<file path="config.mk">
export PLATFORM = ihp-sg13g2
export DESIGN_NAME = pulse_req_tx
export DESIGN_NICKNAME = d
export VERILOG_FILES = /design/src/rtl/pulse_req_tx.sv
export SDC_FILE = /design/constraint.sdc
export NUM_CORES = 1
export LEC_CHECK = 0
export ABC_AREA = 1
export BUFFER_PORTS_ARGS = -buffer_cell sg13g2_buf_2
export CAP_MARGIN = 5
export CORE_AREA = 17 17 80 83
export CTS_BUF_LIST = sg13g2_buf_4
export CTS_CLUSTER_DIAMETER = 120
export DETAILED_ROUTE_END_ITERATION = 8
export DIE_AREA = 0 0 97 100
export PLACE_DENSITY = 0.51
export SYNTH_ARGS = -nofsm -noshare
export SYNTH_HDL_FRONTEND = slang
export SYNTH_SLANG_ARGS = --single-unit
</file>
<file path="constraint.sdc">
create_clock -name clka -period 1 [get_ports clka]
set_input_delay 0.05 -clock clka [delete_from_list [all_inputs] [get_ports clka]]
set_output_delay 0.05 -clock clka [all_outputs]
set_load 0.03 [all_outputs]
</file>
<file path="src/rtl/pulse_req_tx.sv">
// pulse_req_tx: source side of a four-phase req/ack pulse crossing, clocked on clka.
// Each accepted pulse on pulse_ina becomes a request level on req_a. The request
// is held until the synchronised acknowledge rises, and the handshake finishes
// when the acknowledge falls again. Pulses that arrive while a handshake is in
// flight are flagged on drop_a and counted, saturating, on drop_cnt_a.
//
// Optional build macro: PULSE_PEND_EN
//   When defined, one pulse arriving while busy is held in a pending flag. It
//   starts a new handshake directly from the RELEASE exit, with no IDLE cycle.
//
// state   | meaning
// --------+------------------------------------------------------------------
// IDLE    | no handshake in flight; the only state in which a pulse is accepted
// REQ     | req_a high; waiting for the synchronised ack to rise
// RELEASE | req_a low; waiting for the synchronised ack to fall

module pulse_req_tx #(
    parameter int SYNC_STAGES = 2,
    parameter int CNT_W       = 8
) (
    input  logic             clka,
    input  logic             rst_n,
    input  logic             pulse_ina,
    input  logic             ack_b,
    output logic             req_a,
    output logic             busy_a,
    output logic             done_a,
    output logic             drop_a,
    output logic [CNT_W-1:0] drop_cnt_a
);

    typedef enum logic [1:0] {
        ST_IDLE    = 2'd0,
        ST_REQ     = 2'd1,
        ST_RELEASE = 2'd2
    } state_t;

    localparam logic [CNT_W-1:0] CNT_ONE = {{(CNT_W-1){1'b0}}, 1'b1};
    localparam logic [CNT_W-1:0] CNT_MAX = {CNT_W{1'b1}};

    state_t                 state;
    logic [SYNC_STAGES-1:0] ack_sync;
    logic                   ack_s;
    logic                   drop_evt;
`ifdef PULSE_PEND_EN
    logic                   pend;
`endif

    // ack_b crosses into clka through a plain flop chain; nothing else looks at ack_b
    always_ff @(posedge clka or negedge rst_n) begin
        if (!rst_n) begin
            ack_sync <= '0;
        end else begin
            ack_sync <= {ack_sync[SYNC_STAGES-2:0], ack_b};
        end
    end

    assign ack_s = ack_sync[SYNC_STAGES-1];

    // A pulse is discarded whenever it is sampled outside IDLE and cannot be parked
    always_comb begin
        drop_evt = 1'b0;
        if (pulse_ina && (state != ST_IDLE)) begin
`ifdef PULSE_PEND_EN
            // With the pending slot free the pulse is parked or, on the exit edge,
            // starts the next handshake directly; only a full slot loses it.
            drop_evt = pend;
`else
            drop_evt = 1'b1;
`endif
        end
    end

    // Handshake sequencer with registered req/busy/done/drop outputs
    always_ff @(posedge clka or negedge rst_n) begin
        if (!rst_n) begin
            state  <= ST_IDLE;
            req_a  <= 1'b0;
            busy_a <= 1'b0;
            done_a <= 1'b0;
            drop_a <= 1'b0;
`ifdef PULSE_PEND_EN
            pend   <= 1'b0;
`endif
        end else begin
            done_a <= 1'b0;
            drop_a <= drop_evt;
            case (state)
                ST_IDLE: begin
                    // A stale ack left over from a reset is ignored here; REQ will
                    // see it and move straight on to RELEASE.
                    if (pulse_ina) begin
                        state  <= ST_REQ;
                        req_a  <= 1'b1;
                        busy_a <= 1'b1;
                    end
                end

                ST_REQ: begin
                    if (ack_s) begin
                        state <= ST_RELEASE;
                        req_a <= 1'b0;
                    end
`ifdef PULSE_PEND_EN
                    if (pulse_ina && !pend) begin
                        pend <= 1'b1;
                    end
`endif
                end

                ST_RELEASE: begin
                    if (!ack_s) begin
                        done_a <= 1'b1;
`ifdef PULSE_PEND_EN
                        // Chain straight into the next request so busy_a never dips
                        if (pend || pulse_ina) begin
                            state <= ST_REQ;
                            req_a <= 1'b1;
                            pend  <= 1'b0;
                        end else begin
                            state  <= ST_IDLE;
                            busy_a <= 1'b0;
                        end
`else
                        state  <= ST_IDLE;
                        busy_a <= 1'b0;
`endif
                    end
`ifdef PULSE_PEND_EN
                    else if (pulse_ina && !pend) begin
                        pend <= 1'b1;
                    end
`endif
                end

                default: begin
                    state  <= ST_IDLE;
                    req_a  <= 1'b0;
                    busy_a <= 1'b0;
                end
            endcase
        end
    end

    // Saturating count of discarded pulses; holds at all-ones instead of wrapping
    always_ff @(posedge clka or negedge rst_n) begin
        if (!rst_n) begin
            drop_cnt_a <= '0;
        end else if (drop_evt && (drop_cnt_a != CNT_MAX)) begin
            drop_cnt_a <= drop_cnt_a + CNT_ONE;
        end
    end

endmodule

</file>
==> results of run 1 <==
==> area by class of cell <==
cell class / instances / area (sq um) / share of cell area (%)
Sequential cell: 16 / 789 / 48.7
Multi-Input combinational cell: 52 / 466 / 28.7
Timing Repair Buffer: 27 / 234 / 14.4
Clock buffer: 5 / 72.6 / 4.47
Inverter: 8 / 43.5 / 2.68
Clock inverter: 3 / 16.3 / 1.01
==> where the power goes <==
part,total (W),switching (W),internal (W)
clock,0.000351,0.000159,0.000192
combinational,0.000546,0.000340,0.000206
sequential,0.00121,0.000101,0.00111
==> cells in the mapped netlist (all sizes together) <==
master   n  area [sq um]
nor3     2          18.1
nand2   22           167
nor2     5          39.9
inv      8          43.5
nand2b   2          18.1
dfrbpq  16           784
xnor2    3          43.5
nand3    7          63.5
nor2b    2          21.8
o21ai    4          36.3
a21oi    2          18.1
nand4    2          21.8
xor2     1          14.5
==> logic make-up (layout without fill, tap and decap cells) <==
logic type                count (synthesis)  after routing  share of synthesized area, %
xor gates and xnor gates                  4              4                          4.50
buffers and inverters                     8             43                          3.38
and+or+nand+nor                          42             42                          27.1
DFF                                      16             16                          60.8
AOI/OAI and AO/OA                         6              6                          4.22
==> per-stage QoR <==
step	instance area (sq um)	hold slack [ns]	worst slack [ns]
global route	1620	0.0313	0.00319
finish	1620	0.0383	0.111
global placement	1480	0.142	0.0991
floorplan	1300	0.0822	0.000109
detailed placement	1480	0.141	0.0765
CTS	1580	0.0370	0.0448
==> worst paths after layout <==
path / end
setup / recovery: drop_cnt_a[0]
hold / removal: drop_cnt_a[0]
setup reg to reg: drop_cnt_a[0]
hold reg to reg: ack_sync[1]
max in group asynchronous: drop_a
min in group clka: req_a
==> registers in the layout (all words and copies together) (netlist names) <==
name and count:
state 2, drop_a 1, req_a 1, done_a 1, busy_a 1, ack_sync 2, drop_cnt_a 8
==> worst reg2reg max path: cells and delay by family (launching register included) <==
family | cells | stage delay [ns]
simple gates | 5 | 0.36
flops | 1 | 0.22
buf+inv | 2 | 0.20
==> per-layer routing <==
metal | share of wire, % | GRT usage [%] | vias up
Metal2 | 52 | 8.42 | 237
Metal3 | 48 | 5.58 | 2
Metal4 | 0.44 | 0 | 0
Metal5 | 0 | 0 | -
Metal1 | - | - | 328
==> what timing repair did <==
action / CTS / global route
hold endpoints to repair: 1 / 0
hold buffers: 1 / 0
endpoints found under the setup margin: 0 / 6
setup buffers: 0 / 5
gates resized for setup: 0 / 2
==> results_dict.tcl, run 1 <==
set metrics [dict create \
    track_usage_pct 3.40 \
    wl_per_cell_microns 18.5 \
    antenna_found_initial 0 \
    crit_type "flop to flop" \
    core-area_sq_um 3770 \
    worstMarginPinSlew_ns 0.209 \
    area_delta_synth_final_pct 25.7 \
    maxSlewHeadroom_pct 91.6 \
    fp.dieH_microns 100 \
    metal2_length_mm 1.06 \
    start_util_pct 34.2 \
    worstSetupEndpointType "flop" \
    grt_overflow_total 0 \
    critPathSlowestCell "dfrbpq_2" \
    rsz0062_at_grt "false" \
    final_common_cell "nand2_1" \
    worstSetupStartpoint "drop_cnt_a[0]" \
    ys_seq_area_share_pct 60.8 \
    nNetsFinal 114 \
    crit_path_cell_trace "nand2_2 > nor2_2 > nand4_1 > buf_2 > buf_1 > nand3_1 > nand2_1" \
    tns_ns 0 \
    period_minus_slack_ns 0.889 \
    cp.depth 7 \
    final_cell_mix "19 x nand2_1, 16 x buf_2, 13 x dfrbpq_1" \
    cts_sinks 16 \
    syn_nets 80 \
    die_w_microns 97 \
    report.final.slew_viol_count 0 \
    port_buffers 15 \
    r2r_cells 7 \
    dp_cells 97 \
    dr.pass1.iters 4 \
    hold_class "primary input to async pin" \
    rows 16 \
    syn_area_sq_um 1290 \
    max-clock-path-buffers 2 \
    tritoncts.num_buffers 5 \
    vias 567 \
    cp_top_family "simple AND/OR/NAND/NOR gates" \
    clock_skew_ns 0.00225 \
    p_leak_nw 140 \
    nFillCells 245 \
    status "complete, no violations" \
    postSynthAreaPerCell_sq_um 17.0 \
    crit_path_max_incr_delay_ns 0.22 \
    viasPerCell 5.11 \
    hold_viol 0 \
    ios 16 \
    root_buffer "buf_4" \
    gp_congestion 0.465 \
    cts_htree_levels 2 \
    critical_path.startpoint_type "flop" \
    hpwl_mm 1.54 \
    totalPowerFinal_w 0.00211 \
    die_area_sq_um 9700 \
    final_util_pct 43.0 \
    powerDensity_nw_per_um2 1300 \
    drc 0 \
    tritoncts "done" \
    max_freq_mhz 1120 \
    ir_drop_mv 6.59 \
    ant_nets 0 \
    ys_types 16 \
    wl_mm 2.05 \
    maxCapViolCount 0 \
    cp.arrival_ns 0.96 \
    instances_no_fill 111 \
    fin_crit_sh_pct 88.9 \
    drt_iter0_markers 11 \
    grt_pass1_wl_mm 3.33 \
    drv_fanout 0 \
    cp.required_ns 1.07 \
    path_clk_slew_ns 0.04 \
    ys_warn_count 1 \
    dr_wl_metal4_microns 9 \
    grt_max_degree 9 \
    crit_fanout 6 \
    worstReg2RegStart "drop_cnt_a[0]" \
    dr_wl_metal3_microns 980 \
    path_buf_inv 2 \
    drive_above_1_share_pct 26.1 \
    ys_seq_elements 16 \
    diodes 0 \
    clk_latency_ns 0.18 \
    grt_pass1_vias 550 \
    setup_viol 0 \
    ff2ff_setup_slack_ns 0.11 \
    taps 0 \
    synthCells 76 \
]
Note: power is estimated with default switching activity, not from simulation.
==> inputs of run 2 (changes only) <==
--- a/config.mk
+++ b/config.mk
@@ -14,6 +14,7 @@
 export DETAILED_ROUTE_END_ITERATION = 8
 export DIE_AREA = 0 0 97 100
 export PLACE_DENSITY = 0.51
+export RECOVER_POWER = 25
 export SYNTH_ARGS = -nofsm -noshare
 export SYNTH_HDL_FRONTEND = slang
 export SYNTH_SLANG_ARGS = --single-unit
==> results_dict.tcl, run 2 (synthesis results as in run 1) <==
set metrics [dict create \
    period_minus_slack_ns 0.886 \
    grt_max_degree 9 \
    timing.rr.end "drop_cnt_a[0]" \
    cts_sinks 16 \
    ff2ff_setup_slack_ns 0.11 \
    r2r_cells 7 \
    maxCapViolCount 0 \
    tritoncts "done" \
    reg_top3 "drop_cnt_a: 8 flops, ack_sync: 2 flops, state: 2 flops" \
    worstMarginPinSlew_ns 0.209 \
    drv_fanout 0 \
    dp_cells 97 \
    largest_reg_flops 8 \
    dr.pass1.iters 4 \
    final_util_pct 42.9 \
    die_area_sq_um 9700 \
    taps 0 \
    drt_iter0_markers 11 \
    fin_crit_sh_pct 88.6 \
    crit_fanout 6 \
    clk_latency_ns 0.18 \
    report.final.slew_viol_count 0 \
    start_util_pct 34.2 \
    setup_viol 0 \
    track_usage_pct 3.40 \
    worstReg2RegStart "drop_cnt_a[0]" \
    cp.arrival_ns 0.96 \
    grt_pass1_wl_mm 3.33 \
    tns_ns 0 \
    rsz0062_at_grt "false" \
    clock_skew_ns 0.00236 \
    path_clk_slew_ns 0.04 \
    powerDensity_nw_per_um2 1300 \
    port_buffers 15 \
    critical_path.startpoint_type "flop" \
    instances_no_fill 111 \
    fp.dieH_microns 100 \
    worstSetupEndpointType "flop" \
    core-area_sq_um 3770 \
    max_freq_mhz 1130 \
    totalPowerFinal_w 0.00211 \
    cp.required_ns 1.07 \
    rows 16 \
    ios 16 \
    status "complete, no violations" \
    whs_ns 0.0564 \
    wl_per_cell_microns 18.5 \
    drc 0 \
    crit_type "flop to flop" \
    hold_viol 0 \
    hold_class "primary input to async pin" \
    antenna_found_initial 0 \
    gp_congestion 0.465 \
    cts_htree_levels 2 \
    nNetsFinal 114 \
    wl_mm 2.05 \
    ir_drop_mv 6.59 \
    diodes 0 \
    grt_pass1_vias 550 \
    grt_overflow_total 0 \
    ant_nets 0 \
    nFillCells 244 \
    area_delta_synth_final_pct 25.6 \
    viasPerCell 5.14 \
    hpwl_mm 1.54 \
    maxSlewHeadroom_pct 91.6 \
    max-clock-path-buffers 2 \
    drive_above_1_share_pct 25.2 \
    vias 570 \
    die_w_microns 97 \
    top_register "drop_cnt_a" \
    root_buffer "buf_4" \
    final_cell_mix "19 x nand2_1, 15 x buf_2, 13 x dfrbpq_1" \
    final_common_cell "nand2_1" \
    p_leak_nw 140 \
    tritoncts.num_buffers 5 \
]
[run 2: worst max path at each step]
stage / start / to / slack (ns) / cells after the start
finish: drop_cnt_a[0] / drop_cnt_a[0] / 0.11 / 7
global route: drop_cnt_a[0] / drop_cnt_a[0] / 0.003 / 7
CTS: drop_cnt_a[0] / drop_cnt_a[1] / 0.04 / 7
detailed placement: drop_cnt_a[0] / drop_cnt_a[3] / 0.08 / 7
global placement: drop_cnt_a[2] / drop_cnt_a[5] / 0.1 / 7
floorplan: drop_cnt_a[3] / drop_cnt_a[4] / 0.0001 / 6
[run 2: final cells by class]
type                            count  area, sq um  area share, %
Inverter                            8         43.5           2.69
Timing Repair Buffer               27          232           14.3
Multi-Input combinational cell     52          466           28.8
Sequential cell                    16          789           48.7
Clock inverter                      3         16.3           1.01
Clock buffer                        5         72.6           4.48
[run 2: power by group]
part	switching [W]	internal, W
sequential	0.000101	0.00111
combinational	0.000339	0.000206
clock	0.000159	0.000192
[run 2: timing repair]
item | in CTS | in global routing
resized for setup | 0 | 2
setup buffers | 0 | 5
hold buffers | 1 | 0
endpoints found under the hold margin | 1 | 0
endpoints found under the setup margin | 0 | 6
[run 2: worst max-delay path, cell delays in order (launching register included)]
cell	delay (ns)
dfrbpq_2	0.22
nand2_2	0.09
nor2_2	0.08
nand4_1	0.10
buf_2	0.12
buf_1	0.08
nand3_1	0.04
nand2_1	0.05
[run 2: through the flow]
step	cell area, sq um	setup WS (ns)
floorplan	1300	0.000109
global placement	1480	0.0991
detailed placement	1480	0.0765
CTS	1580	0.0448
global route	1620	0.00319
finish	1620	0.114
[run 2: layer usage]
layer   track usage, %  vias to the layer above  wire [microns]
Metal1               -                      328               -
Metal2            8.42                      236            1030
Metal3            5.58                        6             978
Metal4               0                        0              36
Metal5               0                        -               0
==> inputs of run 3 (changes only) <==
--- a/config.mk
+++ b/config.mk
@@ -13,8 +13,10 @@
 export CTS_CLUSTER_DIAMETER = 120
 export DETAILED_ROUTE_END_ITERATION = 8
 export DIE_AREA = 0 0 97 100
+export GPL_ROUTABILITY_DRIVEN = 0
 export PLACE_DENSITY = 0.51
 export RECOVER_POWER = 25
+export REMOVE_ABC_BUFFERS = 1
 export SYNTH_ARGS = -nofsm -noshare
 export SYNTH_HDL_FRONTEND = slang
 export SYNTH_SLANG_ARGS = --single-unit
==> results_dict.tcl, run 3 (synthesis results as in run 1) <==
set metrics [dict create \
    status "complete, no violations" \
    drive_above_1_share_pct 22.9 \
    largest_reg_flops 8 \
    report.final.slew_viol_count 0 \
    ios 16 \
    port_buffers 15 \
    setup_viol 0 \
    nNetsFinal 111 \
    cp.arrival_ns 0.94 \
    final_cell_mix "20 x nand2_1, 16 x dfrbpq_1, 15 x buf_2" \
    rsz0062_at_grt "false" \
    crit_path_cell_trace "inv_1 > nor3_1 > nand3_1 > nand2b_1 > nor2b_1" \
    antenna_found_initial 0 \
    tns_ns 0 \
    clock_skew_ns 0.00260 \
    p_leak_nw 143 \
    ir_drop_mv 5.52 \
    cts_htree_levels 2 \
    area_delta_synth_final_pct 21.9 \
    core-area_sq_um 3770 \
    grt_pass1_wl_mm 3.32 \
    seqPwrFrac_pct 56.1 \
    hold_viol 0 \
    cts_sinks 16 \
    grt_overflow_total 0 \
    viasPerCell 5.20 \
    period_minus_slack_ns 0.873 \
    reg_top3 "drop_cnt_a: 8 flops, ack_sync: 2 flops, state: 2 flops" \
    drc 0 \
    ant_nets 0 \
    rows 16 \
    crit_type "flop to flop" \
    switchingPower_w 0.000577 \
    maxCapViolCount 0 \
    start_util_pct 34.2 \
    powerDensity_nw_per_um2 1320 \
    clk_latency_ns 0.18 \
    track_usage_pct 3.40 \
    wl_mm 1.96 \
    pwr-share-clk_pct 15.7 \
    worstSetupEndpointType "flop" \
    critical_path.startpoint_type "flop" \
    cp.required_ns 1.06 \
    max_freq_mhz 1150 \
    hold_class "primary input to async pin" \
    crit_path_max_incr_delay_ns 0.22 \
    tritoncts "done" \
    tritoncts.num_buffers 5 \
    worstMarginPinSlew_ns 0.224 \
    diodes 0 \
    whs_ns 0.0625 \
    cp_top_family "simple AND/OR/NAND/NOR gates" \
    p_int_w 0.00150 \
    dr.pass1.iters 4 \
    post_dp_cell_area_sq_um 1480 \
    crit_fanout 5 \
    metal4_usage_pct 0 \
    design_area_sq_um 1570 \
    metal2_usage_pct 8.20 \
    fin_crit_sh_pct 87.3 \
    vias 546 \
    totalPowerFinal_w 0.00208 \
    die_area_sq_um 9700 \
    hpwl_mm 1.52 \
    root_buffer "buf_4" \
    grt_pass1_vias 592 \
    busiest_layer "Metal2" \
    final_common_cell "nand2_1" \
    metal3_usage_pct 5.73 \
    top_register "drop_cnt_a" \
    maxSlewHeadroom_pct 91.1 \
    critPathSlowestCell "dfrbpq_1" \
    p_comb_share_pct 28.2 \
    taps 0 \
    drv_fanout 0 \
    die_w_microns 97 \
    fp.dieH_microns 100 \
    path_clk_slew_ns 0.04 \
    grt_max_degree 9 \
    drt_iter0_markers 13 \
    max-clock-path-buffers 2 \
    switching_share_pct 27.7 \
    path_buf_inv 1 \
    wl_per_cell_microns 18.7 \
    cts_setup_buffers 0 \
]
## run 3: cell count changes in the layout (fill, tap and decap cells not counted)
| cell | change |
|---|---|
| dfrbpq_1 | +3 |
| inv_1 | -3 |
| nand2_1 | +1 |
| buf_1 | -3 |
| dfrbpq_2 | -3 |
| nand2_2 | -1 |
## run 3: layout make-up
class                   count  area [sq um]
clock buffers               5          72.6
inverters                   8          43.5
fillers                   246          2200
multi-input cells          52           463
repair buffers             24           210
flip-flops and latches     16           784
## run 3: final timing paths
| check | startpoint | endpoint | slack (ns) | depth (start not counted) |
|---|---|---|---|---|
| min | rst_n | drop_cnt_a[0] | 0.06 | 1 |
| min in group clka | pulse_ina | drop_a | 0.08 | 2 |
| max reg2reg | drop_cnt_a[4] | drop_cnt_a[6] | 0.13 | 5 |
| max | drop_cnt_a[4] | drop_cnt_a[6] | 0.13 | 5 |
| min reg2reg | ack_sync[0] | ack_sync[1] | 0.19 | 0 |
| max in group asynchronous | rst_n | state[1] | 0.65 | 2 |
## run 3: stage by stage
step / util (%) / worst slack (ns) / std cells
2_1_floorplan: - / -0.0346 / 76
5_1_grt: 41.7 / 0.0387 / 105
4_1_cts: 41.7 / 0.108 / 105
3_3_place_gp: 39.3 / 0.141 / 99
6_report: 41.7 / 0.127 / 105
3_5_place_dp: 39.3 / 0.124 / 99
## run 3: what timing repair did
action / in CTS / in global routing
resized for setup: 0 / 1
hold endpoints to repair: 1 / 0
endpoints found under the setup margin: 0 / 1
hold buffers: 1 / 0
## run 3: per-layer routing
metal / vias to the layer above / routed length (microns)
Metal1: 320 / -
Metal2: 224 / 958
Metal3: 2 / 993
Metal4: 0 / 10
Metal5: - / 0
## run 3: worst register-to-register path, stage delays in order, from the launching register on
cell and delay, ns:
dfrbpq_1 0.22, inv_1 0.07, nor3_1 0.21, nand3_1 0.11
nand2b_1 0.06, nor2b_1 0.09
## run 3: power by group through the flow
| stage | registers [W] | logic [W] | clock network [W] |
|---|---|---|---|
| after floorplan | 0.00133 | 0.000229 | 0 |
| after global placement | 0.00118 | 0.000599 | 0 |
| after detailed placement | 0.00118 | 0.000595 | 0 |
| after CTS | 0.00117 | 0.000599 | 0.000334 |
| after global routing | 0.00118 | 0.000659 | 0.000365 |
| final | 0.00117 | 0.000586 | 0.000327 |
